==> src/rtl/instr_pkg.sv <==
// Shared defaults and instruction field layout for the instruction prefetch queue.
// The IW-bit instruction word is split into four equal fields, opcode in the top quarter.
package instr_pkg;

    localparam int IW_DEFAULT    = 16;
    localparam int DEPTH_DEFAULT = 4;

    // Field positions, counted in field-widths from the LSB.
    localparam int FIELD_OPCODE = 3;
    localparam int FIELD_DA     = 2;
    localparam int FIELD_AA     = 1;
    localparam int FIELD_BA     = 0;

    function automatic int field_w(input int iw);
        return iw / 4;
    endfunction

endpackage

==> src/rtl/instr_fifo.sv <==
// Circular prefetch buffer: DEPTH words, wrap-around pointers, occupancy count.
// Push is ignored when full and pop when empty; i_clear empties the buffer at the next edge.
module instr_fifo
    import instr_pkg::*;
#(
    parameter  int IW    = IW_DEFAULT,
    parameter  int DEPTH = DEPTH_DEFAULT,
    localparam int AW    = $clog2(DEPTH),
    localparam int CW    = AW + 1
) (
    input  logic          clk,
    input  logic          rst_n,
    input  logic          i_clear,
    input  logic          i_push,
    input  logic [IW-1:0] i_data,
    input  logic          i_pop,
    output logic [IW-1:0] o_head,
    output logic [CW-1:0] o_count
);

    logic [IW-1:0] r_mem [DEPTH];
    logic [AW-1:0] r_wr_ptr;
    logic [AW-1:0] r_rd_ptr;
    logic [CW-1:0] r_count;

    logic w_full;
    logic w_empty;
    logic w_push;
    logic w_pop;

    assign w_full  = (r_count == CW'(DEPTH));
    assign w_empty = (r_count == '0);
    assign w_push  = i_push && !w_full  && !i_clear;
    assign w_pop   = i_pop  && !w_empty && !i_clear;

    // NOTE: storage has no reset; a slot is only ever read after it has been written,
    // so the count and pointers alone define which words are live.
    always_ff @(posedge clk) begin
        if (w_push) begin
            r_mem[r_wr_ptr] <= i_data;
        end
    end

    // NOTE: all state updates use non-blocking assignments so every register sees
    // pre-edge values, independent of statement order.
    always_ff @(posedge clk or negedge rst_n) begin
        if (!rst_n) begin
            r_wr_ptr <= '0;
            r_rd_ptr <= '0;
            r_count  <= '0;
        end else if (i_clear) begin
            r_wr_ptr <= '0;
            r_rd_ptr <= '0;
            r_count  <= '0;
        end else begin
            if (w_push) begin
                r_wr_ptr <= r_wr_ptr + 1'b1;
            end
            if (w_pop) begin
                r_rd_ptr <= r_rd_ptr + 1'b1;
            end
            case ({w_push, w_pop})
                2'b10:   r_count <= r_count + 1'b1;
                2'b01:   r_count <= r_count - 1'b1;
                default: r_count <= r_count;
            endcase
        end
    end

    assign o_head  = r_mem[r_rd_ptr];
    assign o_count = r_count;

endmodule

==> src/rtl/instruction_queue.sv <==
// Instruction prefetch queue feeding an instruction register with opcode/DA/AA/BA field decode.
// Define IR_BYPASS_EN to let a word fetched into an empty queue load IR in the same edge as IL.
module instruction_queue
    import instr_pkg::*;
#(
    parameter int IW    = IW_DEFAULT,
    parameter int DEPTH = DEPTH_DEFAULT
) (
    input  logic                      clk,
    input  logic                      reset,
    input  logic                      in_valid,
    input  logic [IW-1:0]             in_word,
    output logic                      in_ready,
    input  logic                      IL,
    input  logic                      flush,
    output logic [IW-1:0]             IR,
    output logic                      ir_valid,
    output logic [field_w(IW)-1:0]    opcode,
    output logic [field_w(IW)-1:0]    DA,
    output logic [field_w(IW)-1:0]    AA,
    output logic [field_w(IW)-1:0]    BA,
    output logic [$clog2(DEPTH):0]    count
);

    localparam int FW = field_w(IW);
    localparam int CW = $clog2(DEPTH) + 1;

    logic [IW-1:0] r_ir;
    logic          r_ir_valid;

    logic [IW-1:0] w_head;
    logic [CW-1:0] w_count;
    logic          w_empty;
    logic          w_bypass;
    logic          w_push;
    logic          w_pop;

    assign w_empty  = (w_count == '0);
    assign in_ready = (w_count < CW'(DEPTH));

`ifdef IR_BYPASS_EN
    assign w_bypass = w_empty && in_valid && IL && !flush;
`else
    assign w_bypass = 1'b0;
`endif

    // A bypassed word goes straight to IR and must not also be enqueued.
    assign w_push = in_valid && in_ready && !flush && !w_bypass;
    assign w_pop  = IL && !w_empty && !flush;

    instr_fifo #(
        .IW    (IW),
        .DEPTH (DEPTH)
    ) u_fifo (
        .clk     (clk),
        .rst_n   (reset),
        .i_clear (flush),
        .i_push  (w_push),
        .i_data  (in_word),
        .i_pop   (w_pop),
        .o_head  (w_head),
        .o_count (w_count)
    );

    // flush and a bubble only invalidate IR; its contents are kept for inspection.
    always_ff @(posedge clk or negedge reset) begin
        if (!reset) begin
            r_ir       <= '0;
            r_ir_valid <= 1'b0;
        end else if (flush) begin
            r_ir_valid <= 1'b0;
        end else if (w_bypass) begin
            r_ir       <= in_word;
            r_ir_valid <= 1'b1;
        end else if (w_pop) begin
            r_ir       <= w_head;
            r_ir_valid <= 1'b1;
        end else if (IL) begin
            r_ir_valid <= 1'b0;
        end
    end

    assign IR       = r_ir;
    assign ir_valid = r_ir_valid;
    assign count    = w_count;

    assign opcode = r_ir[FIELD_OPCODE*FW +: FW];
    assign DA     = r_ir[FIELD_DA*FW     +: FW];
    assign AA     = r_ir[FIELD_AA*FW     +: FW];
    assign BA     = r_ir[FIELD_BA*FW     +: FW];

endmodule

==> config.mk <==
export PLATFORM = asap7
export DESIGN_NAME = instruction_queue
export DESIGN_NICKNAME = d
export VERILOG_FILES = /design/src/rtl/instr_pkg.sv /design/src/rtl/instr_fifo.sv /design/src/rtl/instruction_queue.sv
export SDC_FILE = /design/constraint.sdc
export NUM_CORES = 1
export LEC_CHECK = 0
export BUFFER_PORTS_ARGS = -buffer_cell BUFx3_ASAP7_75t_R
export CAP_MARGIN = 20
export CORE_UTILIZATION = 45
export CORNER = TC
export DETAILED_ROUTE_END_ITERATION = 12
export PLACE_DENSITY = 0.66
export SLEW_MARGIN = 20
export SYNTH_ARGS = -nofsm -noshare
export SYNTH_HDL_FRONTEND = slang
export SYNTH_SLANG_ARGS = --single-unit
export TNS_END_PERCENT = 20
==> constraint.sdc <==
# times in ps, capacitances in fF
create_clock -name clk -period 740 [get_ports clk]
set_input_delay 37 -clock clk [delete_from_list [all_inputs] [get_ports clk]]
set_output_delay 37 -clock clk [all_outputs]
set_load 2 [all_outputs]
==> asap7_excerpts/config.mk <==
# Some lines of asap7/config.mk
# A value set with ?= is a default, which the design's own settings replace.
export DONT_USE_CELLS          = *x1p*_ASAP7* *xp*_ASAP7*
export DONT_USE_CELLS          += SDF* ICG*
export IO_PLACER_H             ?= M4
export IO_PLACER_V             ?= M5
export PLACE_DENSITY ?= 0.60
export MIN_ROUTING_LAYER       ?= M2
export MIN_CLK_ROUTING_LAYER   ?= M4
export MAX_ROUTING_LAYER       ?= M7
==> asap7_excerpts/tech.lef <==
# Some lines of asap7/lef/asap7_tech_1x_201209.lef
LAYER M1
  TYPE ROUTING ;
  DIRECTION VERTICAL ;
  PITCH 0.036 ;
  WIDTH 0.018 ;
END M1
LAYER M2
  TYPE ROUTING ;
  DIRECTION HORIZONTAL ;
  WIDTH 0.018 ;
  PITCH 0.045 0.036 ;
END M2
LAYER M3
  TYPE ROUTING ;
  DIRECTION VERTICAL ;
  PITCH 0.036 ;
  WIDTH 0.018 ;
END M3
LAYER M4
  TYPE ROUTING ;
  DIRECTION HORIZONTAL ;
  PITCH 0.048 ;
  WIDTH 0.024 ;
END M4
LAYER M5
  TYPE ROUTING ;
  DIRECTION VERTICAL ;
  PITCH 0.048 ;
  WIDTH 0.024 ;
END M5
LAYER M6
  TYPE ROUTING ;
  DIRECTION HORIZONTAL ;
  PITCH 0.064 ;
  WIDTH 0.032 ;
END M6
LAYER M7
  TYPE ROUTING ;
  DIRECTION VERTICAL ;
  PITCH 0.064 ;
  WIDTH 0.032 ;
  TYPE ROUTING ;
  DIRECTION VERTICAL ;
END M7
# Some lines of asap7/lef/asap7sc7p5t_28_R_1x_220121a.lef
SITE asap7sc7p5t
  CLASS CORE ;
  SIZE 0.054 BY 0.270 ;
END asap7sc7p5t
==> asap7_excerpts/setRC.tcl <==
# Some lines of asap7/setRC.tcl
# kohm/um and fF/um, for estimates until the routed wires are extracted.
set_layer_rc -layer M2 -resistance 4.62311E-02 -capacitance 1.84542E-01
set_layer_rc -layer M3 -resistance 3.63251E-02 -capacitance 1.53955E-01
set_layer_rc -layer M4 -resistance 2.03083E-02 -capacitance 1.89434E-01
set_layer_rc -layer M5 -resistance 1.93005E-02 -capacitance 1.71593E-01
set_layer_rc -layer M6 -resistance 1.18619E-02 -capacitance 1.76146E-01
set_layer_rc -layer M7 -resistance 1.25311E-02 -capacitance 1.47030E-01
set_wire_rc -signal -resistance 3.23151E-02 -capacitance 1.73323E-01
set_wire_rc -clock -resistance 5.13971E-02 -capacitance 1.44549E-01
==> asap7_excerpts/cells.lib <==
/* Excerpt of the cell library that the flow read, with its values unchanged. It holds, for a
   selection of cell families, the type with the most instances after synthesis of run 1. It also
   covers part of the worst setup path after synthesis of run 1. Delay tables are given for some
   arcs of that path, cut to the rows and columns near its slews and loads. Where several tables fit
   an arc's edges, the slowest sets its delay; tables that set no delay on this path are left out.
   All files have the units and conditions of the first. Other cells, attributes and tables are
   omitted. */
/* asap7/lib/NLDM/asap7sc7p5t_AO_RVT_TT_nldm_211120.lib.gz */
library (asap7sc7p5t_AO_RVT_TT_nldm_211120) {
  delay_model : table_lookup;
  capacitive_load_unit (1,ff);
  leakage_power_unit : "1pW";
  time_unit : "1ps";
  voltage_unit : "1V";
  nom_temperature : 25;
  nom_voltage : 0.7;
  operating_conditions (PVT_0P7V_25C) {
    process : 1;
    temperature : 25;
    voltage : 0.7;
  }
  lu_table_template (delay_template_7x7_x1) {
    variable_1 : input_net_transition;
    variable_2 : total_output_net_capacitance;
  }
  cell (AO32x1_ASAP7_75t_R) {
    area : 0.11664;
    pin (Y) {
      direction : output;
      function : "(A1 * A2 * A3) + (B1 * B2)";
      timing () {
        related_pin : "B1";
        timing_sense : positive_unate;
        timing_type : combinational;
        when : "(A1 * A2 * !A3 * B2)";
        cell_rise (delay_template_7x7_x1) {
          index_1 ("5, 10, 20, 40");
          index_2 ("0.72, 1.44");
          values ( \
            "22.8149, 26.7738", \
            "24.3975, 28.3548", \
            "27.4928, 31.416", \
            "33.0769, 37.0781" \
          );
        }
      }
    }
    pin (A1) {
      direction : input;
      capacitance : 0.502399;
    }
    pin (A2) {
      direction : input;
      capacitance : 0.416872;
    }
    pin (A3) {
      direction : input;
      capacitance : 0.465327;
    }
    pin (B1) {
      direction : input;
      capacitance : 0.443051;
    }
    pin (B2) {
      direction : input;
      capacitance : 0.401133;
    }
  }
}
/* asap7/lib/NLDM/asap7sc7p5t_INVBUF_RVT_TT_nldm_220122.lib.gz */
library (asap7sc7p5t_INVBUF_RVT_TT_nldm_211120) {
  lu_table_template (delay_template_7x7_x1) {
    variable_1 : input_net_transition;
    variable_2 : total_output_net_capacitance;
  }
  cell (BUFx12f_ASAP7_75t_R) {
    area : 0.26244;
    pin (Y) {
      direction : output;
      function : "A";
      timing () {
        related_pin : "A";
        timing_sense : positive_unate;
        timing_type : combinational;
        cell_fall (delay_template_7x7_x1) {
          index_1 ("20, 40, 80, 160");
          index_2 ("5.76, 11.52");
          values ( \
            "21.6225, 23.9807", \
            "27.5888, 30.0249", \
            "35.7581, 38.3931", \
            "46.9161, 49.8208" \
          );
        }
      }
    }
    pin (A) {
      direction : input;
      capacitance : 2.34288;
    }
  }
}
/* asap7/lib/NLDM/asap7sc7p5t_OA_RVT_TT_nldm_211120.lib.gz */
library (asap7sc7p5t_OA_RVT_TT_nldm_211120) {
  cell (OA21x2_ASAP7_75t_R) {
    area : 0.10206;
    leakage_power () {
      value : 177.822;
    }
    pin (Y) {
      direction : output;
      function : "(A1 * B) + (A2 * B)";
    }
    pin (A1) {
      direction : input;
      capacitance : 0.554684;
    }
    pin (A2) {
      direction : input;
      capacitance : 0.584891;
    }
    pin (B) {
      direction : input;
      capacitance : 0.572654;
    }
  }
}
/* asap7/lib/NLDM/asap7sc7p5t_SEQ_RVT_TT_nldm_220123.lib */
library (asap7sc7p5t_SEQ_RVT_TT_nldm_220123) {
  lu_table_template (delay_template_7x7) {
    variable_1 : input_net_transition;
    variable_2 : total_output_net_capacitance;
  }
  cell (DFFASRHQNx1_ASAP7_75t_R) {
    area : 0.37908;
    pin (QN) {
      direction : output;
      function : "IQN";
      timing () {
        related_pin : "CLK";
        timing_sense : non_unate;
        timing_type : rising_edge;
        cell_fall (delay_template_7x7) {
          index_1 ("5, 10");
          index_2 ("2.88, 5.76, 11.52");
          values ( \
            "67.2161, 80.6453, 102.26", \
            "68.9454, 82.3745, 103.994" \
          );
        }
      }
    }
    pin (CLK) {
      direction : input;
      capacitance : 0.462899;
    }
    pin (D) {
      direction : input;
      capacitance : 0.561679;
    }
    pin (RESETN) {
      direction : input;
      capacitance : 0.73979;
    }
    pin (SETN) {
      direction : input;
      capacitance : 1.07945;
    }
    ff (IQN,IQNN) {
      clear : "!SETN";
      clocked_on : "CLK";
      next_state : "!D";
      preset : "!RESETN";
    }
  }
  cell (DFFHQNx1_ASAP7_75t_R) {
    area : 0.2916;
    leakage_power () {
      value : 229.737;
    }
    pin (QN) {
      direction : output;
      function : "IQN";
    }
    pin (CLK) {
      direction : input;
      capacitance : 0.474736;
    }
    pin (D) {
      direction : input;
      capacitance : 0.558822;
    }
    ff (IQN,IQNN) {
      clocked_on : "CLK";
      next_state : "!D";
    }
  }
}
/* asap7/lib/NLDM/asap7sc7p5t_SIMPLE_RVT_TT_nldm_211120.lib.gz */
library (asap7sc7p5t_SIMPLE_RVT_TT_nldm_211120) {
  lu_table_template (delay_template_7x7_x1) {
    variable_1 : input_net_transition;
    variable_2 : total_output_net_capacitance;
  }
  cell (NAND2x1_ASAP7_75t_R) {
    area : 0.08748;
    leakage_power () {
      value : 91.2355;
    }
    pin (Y) {
      direction : output;
      function : "(!A) + (!B)";
      timing () {
        related_pin : "A";
        timing_sense : negative_unate;
        timing_type : combinational;
        cell_fall (delay_template_7x7_x1) {
          index_1 ("20, 40");
          index_2 ("1.44, 2.88, 5.76");
          values ( \
            "13.1409, 17.5877, 25.8649", \
            "16.3091, 21.5071, 30.6774" \
          );
        }
      }
    }
    pin (A) {
      direction : input;
      capacitance : 0.990183;
    }
    pin (B) {
      direction : input;
      capacitance : 0.990331;
    }
  }
}
# ---- Cells and area after synthesis of run 1, for the excerpt's cell types
# lib_cell n area_um2
set synth_cell_usage {}
lappend synth_cell_usage {NAND2x1 85 7.436}
lappend synth_cell_usage {OA21x2 67 6.838}
lappend synth_cell_usage {DFFHQNx1 64 18.662}
lappend synth_cell_usage {DFFASRHQNx1 24 9.098}
lappend synth_cell_usage {BUFx12f 7 1.837}
lappend synth_cell_usage {AO32x1 1 0.117}
lappend synth_cell_usage {{other types (24)} 209 17.511}
lappend synth_cell_usage {{all cells} 457 61.498}

# ---- Worst setup path after synthesis of run 1, arc by arc
# No wires, ideal clock.
dict set report synth_launch {
  path_kind {reg-to-reg}
  launch_clk_at_ps 0.0
}
# lib_cell pins edge_in_out in_slew_ps fanout output_load_fF cell_delay_ps t_out_ps
set synth_path_arcs {}
lappend synth_path_arcs {DFFASRHQNx1 CLK->QN rise->fall 0.0 2 4.34 72.3 72.3}
lappend synth_path_arcs {BUFx12f A->Y fall->fall 47.4 6 10.19 31.0 103.3}
lappend synth_path_arcs {NAND3x2 A->Y fall->rise 12.7 5 3.83 17.9 121.2}
lappend synth_path_arcs {AND3x1 C->Y rise->rise 39.6 2 1.16 31.2 152.4}
lappend synth_path_arcs {BUFx2 A->Y rise->rise 17.2 10 6.25 31.6 184.0}
lappend synth_path_arcs {NAND2x1 A->Y rise->fall 31.0 1 1.49 15.1 199.1}
lappend synth_path_arcs {FAx1 CI->CON fall->rise 22.7 2 1.17 27.7 226.8}
lappend synth_path_arcs {INVx1 A->Y rise->fall 49.6 2 1.49 19.5 246.3}
lappend synth_path_arcs {NAND2x1 B->Y fall->rise 21.6 1 0.44 12.3 258.6}
lappend synth_path_arcs {AO32x1 B1->Y rise->rise 16.6 1 0.58 25.7 284.3}
lappend synth_path_arcs {OA21x2 A2->Y rise->rise 12.8 1 0.56 20.6 304.8}
dict set report synth_capture {
  t_arrival_ps 304.8
  required_ps 721.2
  setup_slack_ps 416.4
}

==> run_results.csv, run 1 <==
group,metric,value,unit
final_layout,register_area,27.76,sq um
yosys,synthCells,457,
global_route,grt_use_total,7.174,%
die,ios,58,
run,maxCapViolations,0,
power,vdd_drop_max,2529,uV
final_layout,layout-drive-gt1-share,38.98,%
die,core,135.4,sq um
final_layout,fillers,734,
critical_path,critPathMaxFanout,20,
route,vias,3879,
route,routedWlPerCell,1.705,um
clock_tree,cts_buffers,9,
sta,max_slew.worst_pin.slew,210.8,ps
place,post-dp-hpwl,665,um
final_layout,multiInputGateArea,25.85,sq um
yosys,synth-main-ff-cell,"DFFHQNx1",
yosys,synthTopCellsByCount,"85 x NAND2x1, 67 x OA21x2, 64 x DFFHQNx1, 57 x INVx1, 33 x OA211x2",
critical_path,slowest_delay,108,ps
sta,max_freq,2563,MHz
yosys,yosys.area.top_type,"DFFHQNx1",
route,antenna_left,0,
sta,grt_setup_unrepaired,"false",
yosys,ys_seq_area_share,45.14,%
final_layout,num_antenna_cells,0,
worst_hold_path,hp-class,"input pin to flop",
yosys,synth_area,61.50,sq um
sta,fin_crit_sh,52.72,%
route,drc,0,
clock_tree,cts_resized,0,
critical_path,cp_common_cell,"NAND2x1",
global_route,grt_max_degree,68,
yosys,avgSynthCellArea,0.1346,sq um
critical_path,critPathSlowestCell,"DFFASRHQNx1",
critical_path,critical_path.cell_chain,"NAND3x2 > AND3x1 > NAND2x1 > FAx1 > INVx1 > NAND2x1 > AO32x1 > OA21x2",
yosys,synth_top_area_share,30.35,%
clock_tree,cts_num_sinks,88,
sta,relSlewSlack,34.14,%
critical_path,endpoint_kind,"flop",
die,die_area,187.4,sq um
final_layout,area_growth_syn_to_layout,11.14,%
status,status,"completed",
critical_path,path_class,"flop to flop",
final_layout,stdcell_count,617,
global_route,grt_overflow_total,0,
sta,fin_skew,4.541,ps
critical_path,arrival,441,ps
critical_path,cp.required,791,ps
power,power_density,7907,mW/mm^2
yosys,ys_seq_elements,88,
power,cellLeakagePower,53.68,nW
clock_tree,cts-root-buf,"BUFx4",
clock_tree,cts_max_level,3,
die,die_w,13.69,um
yosys,yosysMostFrequentCell,"NAND2x1",
yosys,ys_top_cells_by_area,"DFFHQNx1 30%, DFFASRHQNx1 15%, NAND2x1 12%, OA21x2 11%, OA211x2 6.3%",
yosys,synth_async_sr_flop_share,27.27,%
place,io_buffers,57,
clock_tree,cts_tree,"done",
place,globalplace.congestion,0.5102,
sta,setup_viol,0,
die,die_h,13.69,um
sta,fin_setup_tns,0,ps
die,rows,43,
final_layout,nets,548,
global_route,grt_pass1_vias,3615,
place,dp.cells,581,
die,initial_core_util,45.41,%
sta,slew_viol_final,0,
clock_tree,path_clk_slew,27,ps
route,routed_wl,1052,um
route,vias_per_cell,6.287,
sta,layout_min_cycle_time,390.1,ps
yosys,synth-warning-count,1,
clock_tree,insertion_delay,65,ps
clock_tree,clk_path_buf_depth,2,
route,drt_iter0_drc,58,
global_route,grt_pass1_wl,1740,um
sta,final_hold_viol_count,0,
route,drt-pass1-iter-count,4,
critical_path,startpoint_type,"flop",
yosys,synth_cell_types,30,
==> placed cells by master (no fill, tap or decap) <==
| master | instances |
|---|---|
| AO32x1 | 1 |
| OA211x2 | 33 |
| BUFx8 | 1 |
| BUFx2 | 21 |
| NAND3x1 | 1 |
| INVx2 | 1 |
| FAx1 | 1 |
| BUFx3 | 61 |
| INVx1 | 57 |
| OR2x2 | 1 |
| AND2x2 | 3 |
| AO21x1 | 20 |
| DFFHQNx1 | 64 |
| OA21x2 | 67 |
| AND4x1 | 1 |
| AOI21x1 | 1 |
| XOR2x2 | 1 |
| BUFx4 | 9 |
| BUFx10 | 1 |
| INVx3 | 3 |
| NAND3x2 | 1 |
| NAND2x1 | 85 |
| INVx5 | 1 |
| TIEHIx1 | 24 |
| INVx8 | 1 |
| XNOR2x2 | 1 |
| OR5x1 | 3 |
| AND3x1 | 5 |
| NOR2x1 | 20 |
| AND5x2 | 1 |
| OR3x1 | 17 |
| DFFASRHQNx1 | 24 |
==> state kept, by name, summed over array words and instances (netlist names) <==
name	count
ir_valid	1
u_fifo.r_rd_ptr	2
IR	16
u_fifo.r_wr_ptr	2
u_fifo.o_count	3
u_fifo.r_mem	64
==> kinds of logic (layout without fill, tap and decap cells) <==
family	after synthesis	count (layout)	share of synthesized area [%]
flops	88	88	45.14
simple gates	138	138	20.58
other cells	1	24	0.07112
fa+ha+maj	1	1	0.3319
buf+inv	105	156	12.75
compound gates	122	122	20.60
xor+xnor	2	2	0.5216
==> critical path, delay by kind of cell, from the launching register on <==
kind            cells  cell delay (ps)
flops               1              108
buf+inv             1               21
fa+ha+maj           1               31
simple gates        4              166
compound gates      2               48
==> layer usage <==
layer	share of wire, %	wire (um)	track usage (%)
M2	43	457	17.51
M3	45	473	12.83
M4	7.3	77	1.811
M5	4.0	42	3.280
M6	0	0	0
M7	0	0	0
==> through the flow <==
| stage | hold WS (ps) | power, W | setup WS, ps | utilization [%] | cell area (sq um) |
|---|---|---|---|---|---|
| floorplan | 15.84 | 0.0004212 | 416.4 | - | 62.50 |
| global placement | 46.23 | 0.0004600 | 360.0 | 48.15 | 65.20 |
| detailed placement | 46.19 | 0.0004623 | 352.3 | 48.15 | 65.20 |
| CTS | 0.3169 | 0.0005440 | 347.8 | 50.42 | 68.28 |
| global route | 0.3921 | 0.0005604 | 333.2 | 50.47 | 68.35 |
| finish | 4.009 | 0.0005405 | 349.9 | 50.47 | 68.35 |
==> path summary, 6_finish.rpt <==
path / cells past startpoint / start / to / slack, ps
worst max-delay path: 8 / u_fifo.o_count[2] / u_fifo.o_count[2] / 350
worst min-delay path: 3 / IL / ir_valid / 4
worst max register to register: 8 / u_fifo.o_count[2] / u_fifo.o_count[2] / 350
worst min register to register: 2 / u_fifo.r_mem[3][2] / u_fifo.r_mem[3][2] / 65
max in group asynchronous: 3 / reset / IR[2] / 697
min in group asynchronous: 3 / reset / IR[9] / 13
==> final cells by class <==
type | instances | share of cell area, %
sequential | 88 | 40.61
tie | 24 | 1.536
inverter | 59 | 3.946
timing repair buffer | 81 | 9.940
clock inverter | 4 | 0.4693
clock buffer | 12 | 2.005
multi-input combinational | 263 | 37.82
tap | 86 | 3.669
==> what timing repair did <==
item | in CTS | in global routing
hold endpoints to repair | 91 | 1
hold buffers | 19 | 1
endpoints found under the setup margin | 0 | 0
setup buffers | 0 | 0
==> power by group <==
part	leakage [nW]	total (W)	switching, W	internal, W
sequential	18.7	0.000250	0.0000324	0.000217
combinational	33.0	0.000208	0.0000890	0.000119
clock	2.05	0.0000830	0.0000471	0.0000359
Note: power is estimated with default switching activity, not from simulation.
==> inputs of run 2 (changes only) <==
--- a/config.mk
+++ b/config.mk
@@ -10,7 +10,7 @@
 export CORE_UTILIZATION = 45
 export CORNER = TC
 export DETAILED_ROUTE_END_ITERATION = 12
-export PLACE_DENSITY = 0.66
+export PLACE_DENSITY = 0.68
 export SLEW_MARGIN = 20
 export SYNTH_ARGS = -nofsm -noshare
 export SYNTH_HDL_FRONTEND = slang
==> constraint.sdc (replaced) <==
# times in ps, capacitances in fF
create_clock -name clk -period 350 [get_ports clk]
set_input_delay 17.5 -clock clk [delete_from_list [all_inputs] [get_ports clk]]
set_output_delay 17.5 -clock clk [all_outputs]
set_load 2 [all_outputs]
==> run_results.csv, run 2 (synthesized netlist as in run 1, its figures left out) <==
group,metric,value,unit
route,drt_iter0_drc,68,
global_route,grt_max_degree,47,
final_layout,layout-drive-gt1-share,41.73,%
global_route,grt_pass1_wl,1792,um
critical_path,endpoint_kind,"flop",
critical_path,path_class,"flop to flop",
final_layout,area_growth_syn_to_layout,14.34,%
critical_path,reg2reg_from,"u_fifo.o_count[0]",
sta,max_freq,3266,MHz
sta,setup_ws,43.85,ps
clock_tree,cts_num_sinks,88,
route,routed_wl,1068,um
route,drc,0,
sta,relSlewSlack,51.37,%
worst_hold_path,hp-class,"input pin to flop",
clock_tree,insertion_delay,64,ps
final_layout,fillers,726,
final_layout,multiInputGateArea,25.85,sq um
sta,grt_setup_unrepaired,"false",
die,rows,43,
sta,setup_viol,0,
die,core,135.4,sq um
route,vias,4046,
run,maxCapViolations,0,
sta,fin_crit_sh,87.47,%
die,initial_core_util,45.41,%
final_layout,num_antenna_cells,0,
clock_tree,postCtsSetupBuffers,0,
clock_tree,cts_buffers,9,
clock_tree,path_clk_slew,26,ps
final_layout,nets,573,
critical_path,critPathMaxFanout,5,
final_layout,layout_commonest_cell,"NAND2x1",
final_layout,register_area,27.76,sq um
route,routedWlPerCell,1.664,um
power,vdd_drop_max,5458,uV
clock_tree,cts_max_level,3,
clock_tree,cts-root-buf,"BUFx4",
global_route,grt_pass1_vias,3761,
worst_hold_path,hold_start,"IL",
sta,slew_viol_final,0,
place,dp.cells,587,
critical_path,cp.required,397,ps
place,io_buffers,57,
die,die_h,13.69,um
die,ios,58,
clock_tree,cts_resized,0,
die,die_area,187.4,sq um
route,antenna_left,0,
sta,whs,1.749,ps
critical_path,arrival,353,ps
global_route,grt_overflow_total,0,
power,cellLeakagePower,56.15,nW
final_layout,final_cell_mix,"85 x NAND2x1, 67 x OA21x2, 67 x BUFx3, 64 x DFFHQNx1, 57 x INVx1",
final_layout,largest_reg_flops,64,
die,die_w,13.69,um
sta,fin_setup_tns,0,ps
final_layout,largest-register,"u_fifo.r_mem",
power,power_density,16380,mW/mm^2
sta,final_hold_viol_count,0,
sta,max_slew.worst_pin.slew,155.6,ps
critical_path,startpoint_type,"flop",
global_route,grt_use_total,7.361,%
sta,layout_min_cycle_time,306.2,ps
clock_tree,cts_tree,"done",
route,drt-pass1-iter-count,3,
place,globalplace.congestion,0.5122,
final_layout,stdcell_count,642,
place,pre_cts_slack,50.02,ps
clock_tree,clk_path_buf_depth,2,
place,post-dp-hpwl,680.8,um
route,vias_per_cell,6.302,
critical_path,crit_start,"u_fifo.o_count[0]",
status,status,"completed",
sta,fin_skew,3.630,ps
## run 2: repair_timing
action	in CTS	in global routing
endpoints found under the setup margin	0	0
hold buffers	39	0
endpoints found under the hold margin	94	0
## run 2: per-layer routing
| metal | up-vias | track usage (%) | routed length (um) |
|---|---|---|---|
| M1 | 1624 | - | - |
| M2 | 2142 | 17.71 | 448 |
| M3 | 245 | 13.92 | 494 |
| M4 | 35 | 1.894 | 92 |
| M5 | 0 | 2.564 | 32 |
| M6 | 0 | 0 | 0 |
| M7 | - | 0 | 0 |
## run 2: worst paths after layout
| check | end | depth (start not counted) | slack (ps) |
|---|---|---|---|
| max reg2reg | u_fifo.o_count[2] | 8 | 44 |
| min reg2reg | u_fifo.r_mem[1][6] | 2 | 65 |
| min | ir_valid | 4 | 2 |
| max in group asynchronous | u_fifo.r_rd_ptr[0] | 4 | 310 |
| min in group asynchronous | IR[8] | 4 | 10 |
| max | u_fifo.o_count[2] | 8 | 44 |
## run 2: critical path: stages (launching register included)
cell         delay, ps
DFFASRHQNx1         91
NAND3x2             38
AND3x1              35
NAND2x1             14
FAx1                32
INVx1               21
NAND2x1             13
AO32x1              26
OA21x2              21
## run 2: layout make-up
cell class,instances,area share (%)
repair buffers,106,12.38
tie cells,24,1.493
multi-input cells,263,36.76
clock buffers,15,2.364
flip-flops and latches,88,39.48
clock inverters,1,0.1244
inverters,59,3.836
well taps,86,3.566
## run 2: stage by stage
step | utilization (%) | cell area [sq um] | total power, W
after floorplan | - | 62.50 | 0.0008905
after global placement | 48.54 | 65.73 | 0.0009736
after detailed placement | 48.54 | 65.73 | 0.0009789
after CTS | 51.93 | 70.32 | 0.001160
after global routing | 51.93 | 70.32 | 0.001197
final | 51.93 | 70.32 | 0.001152
## run 2: report_power, final
group | leakage [nW] | total, W | internal, W | switching (W)
Combinational | 35.4 | 0.000445 | 0.000255 | 0.000191
Sequential | 18.7 | 0.000527 | 0.000460 | 0.0000667
Clock | 2.13 | 0.000180 | 0.0000850 | 0.0000952
==> inputs of run 3 (changes only) <==
--- a/config.mk
+++ b/config.mk
@@ -10,7 +10,8 @@
 export CORE_UTILIZATION = 45
 export CORNER = TC
 export DETAILED_ROUTE_END_ITERATION = 12
-export PLACE_DENSITY = 0.68
+export GPL_TIMING_DRIVEN = 0
+export PLACE_DENSITY = 0.67
 export SLEW_MARGIN = 20
 export SYNTH_ARGS = -nofsm -noshare
 export SYNTH_HDL_FRONTEND = slang
==> run_results.csv, run 3 (synthesized netlist as in run 1, its figures left out) <==
group,metric,value,unit
sta,setup_viol,0,
sta,grt_setup_unrepaired,"false",
final_layout,final_cell_mix,"85 x NAND2x1, 70 x BUFx2, 67 x OA21x2, 64 x DFFHQNx1, 62 x BUFx3",
clock_tree,insertion_delay,65,ps
global_route,grt_pass1_vias,3953,
power,cellLeakagePower,66.53,nW
route,m4_wirelength,96,um
global_route,grt_max_degree,25,
die,initial_core_util,45.41,%
critical_path,endpoint_kind,"flop",
clock_tree,cts_num_sinks,88,
sta,fin_setup_tns,0,ps
run,maxCapViolations,0,
final_layout,layout-drive-gt1-share,45.55,%
critical_path,path_class,"flop to flop",
critical_path,critPathMaxFanout,10,
clock_tree,path_clk_slew,29,ps
clock_tree,cts_tree,"done",
final_layout,layout_commonest_cell,"NAND2x1",
sta,final_hold_viol_count,0,
sta,fin_crit_sh,94.89,%
final_layout,largest_reg_flops,64,
clock_tree,cts_buffers,9,
power,vdd_drop_max,5480,uV
power,power_density,16460,mW/mm^2
place,post-dp-hpwl,843.5,um
sta,layout_min_cycle_time,332.1,ps
clock_tree,cts_max_level,3,
clock_tree,cts_resized,0,
global_route,grt_overflow_total,0,
route,vias_per_cell,6.170,
critical_path,regToRegSetupSlack,18,ps
sta,slew_viol_final,0,
route,drt-pass1-iter-count,3,
critical_path,arrival,384,ps
route,drc,0,
power,total_power,0.001241,W
place,globalplace.congestion,0.5339,
route,routed_wl,1222,um
die,rows,43,
route,m3_length,569,um
final_layout,num_antenna_cells,0,
critical_path,cp.required,402,ps
final_layout,largest-register,"u_fifo.r_mem",
final_layout,fin_util,55.66,%
die,die_h,13.69,um
worst_hold_path,hp-class,"input pin to asynchronous set/reset pin",
sta,fin_skew,4.521,ps
die,core,135.4,sq um
route,routedWlPerCell,1.794,um
route,m2Wirelength,526,um
route,vias,4202,
sta,max_slew.worst_pin.slew,110.2,ps
route,drt_iter0_drc,51,
clock_tree,clk_path_buf_depth,2,
status,status,"completed",
route,antenna_left,0,
final_layout,area_growth_syn_to_layout,22.57,%
clock_tree,cts-root-buf,"BUFx4",
sta,relSlewSlack,65.57,%
sta,max_freq,3011,MHz
die,die_w,13.69,um
die,ios,58,
final_layout,nets,612,
die,die_area,187.4,sq um
global_route,grt_pass1_wl,1941,um
place,io_buffers,56,
global_route,grt_use_total,8.130,%
critical_path,startpoint_type,"flop",
run 3: metrics by stage:
| step | instance area, sq um | instances | setup WS [ps] | hold WS (ps) |
|---|---|---|---|---|
| 2_1_floorplan | 62.50 | 480 | 26.35 | -3.663 |
| 3_5_place_dp | 69.91 | 622 | 12.93 | 26.57 |
| 5_1_grt | 75.38 | 681 | 4.158 | 4.587 |
| 4_1_cts | 75.12 | 678 | 7.936 | 6.238 |
| 3_3_place_gp | 69.91 | 622 | 13.89 | 26.81 |
| 6_report | 75.38 | 681 | 17.89 | 4.064 |
run 3: timing repair:
action,4_1_cts,5_1_grt
hold buffers,40,0
setup buffers,0,3
endpoints found under the setup margin,0,1
endpoints found under the hold margin,94,0
run 3: worst paths after layout:
path                            cells after the start                start                   to
worst max-delay path                               10    u_fifo.o_count[2]    u_fifo.o_count[2]
worst min-delay path                                4                reset               IR[10]
worst max register to register                     10    u_fifo.o_count[2]    u_fifo.o_count[2]
worst min register to register                      2  u_fifo.r_mem[1][13]  u_fifo.r_mem[1][13]
max in group asynchronous                           4                reset                IR[2]
min in group clk                                    4                   IL             ir_valid
run 3: worst max-delay path, stage by stage, from the launching register on:
cell	delay, ps
DFFASRHQNx1	76
BUFx12f	30
NAND3x2	19
AND3x1	32
BUFx2	34
NAND2x1	17
FAx1	30
INVx1	19
NAND2x1	13
AO32x1	27
OA21x2	21
run 3: per-layer routing:
metal  track usage (%)  vias to the layer above  share of wire, %
M7                   0                        -                 0
M4               2.393                       34               7.9
M2               19.82                     2275                43
M3               15.40                      191                47
M5               2.216                        0               2.5
M6                   0                        0                 0
M1                   -                     1702                 -
run 3: power breakdown:
| group | internal [W] | switching (W) |
|---|---|---|
| combinational | 0.000287 | 0.000202 |
| sequential | 0.000460 | 0.0000678 |
| clock | 0.000121 | 0.000104 |
run 3: layout make-up:
cell class / instances / area [sq um]
multi-input combinational: 263 / 25.85
tie: 24 / 1.050
sequential: 88 / 27.76
clock buffer: 13 / 2.070
clock inverter: 3 / 0.2187
timing repair buffer: 99 / 8.077
buffer: 46 / 5.147
tap: 86 / 2.508
inverter: 59 / 2.697
fill: 718 / 60.04
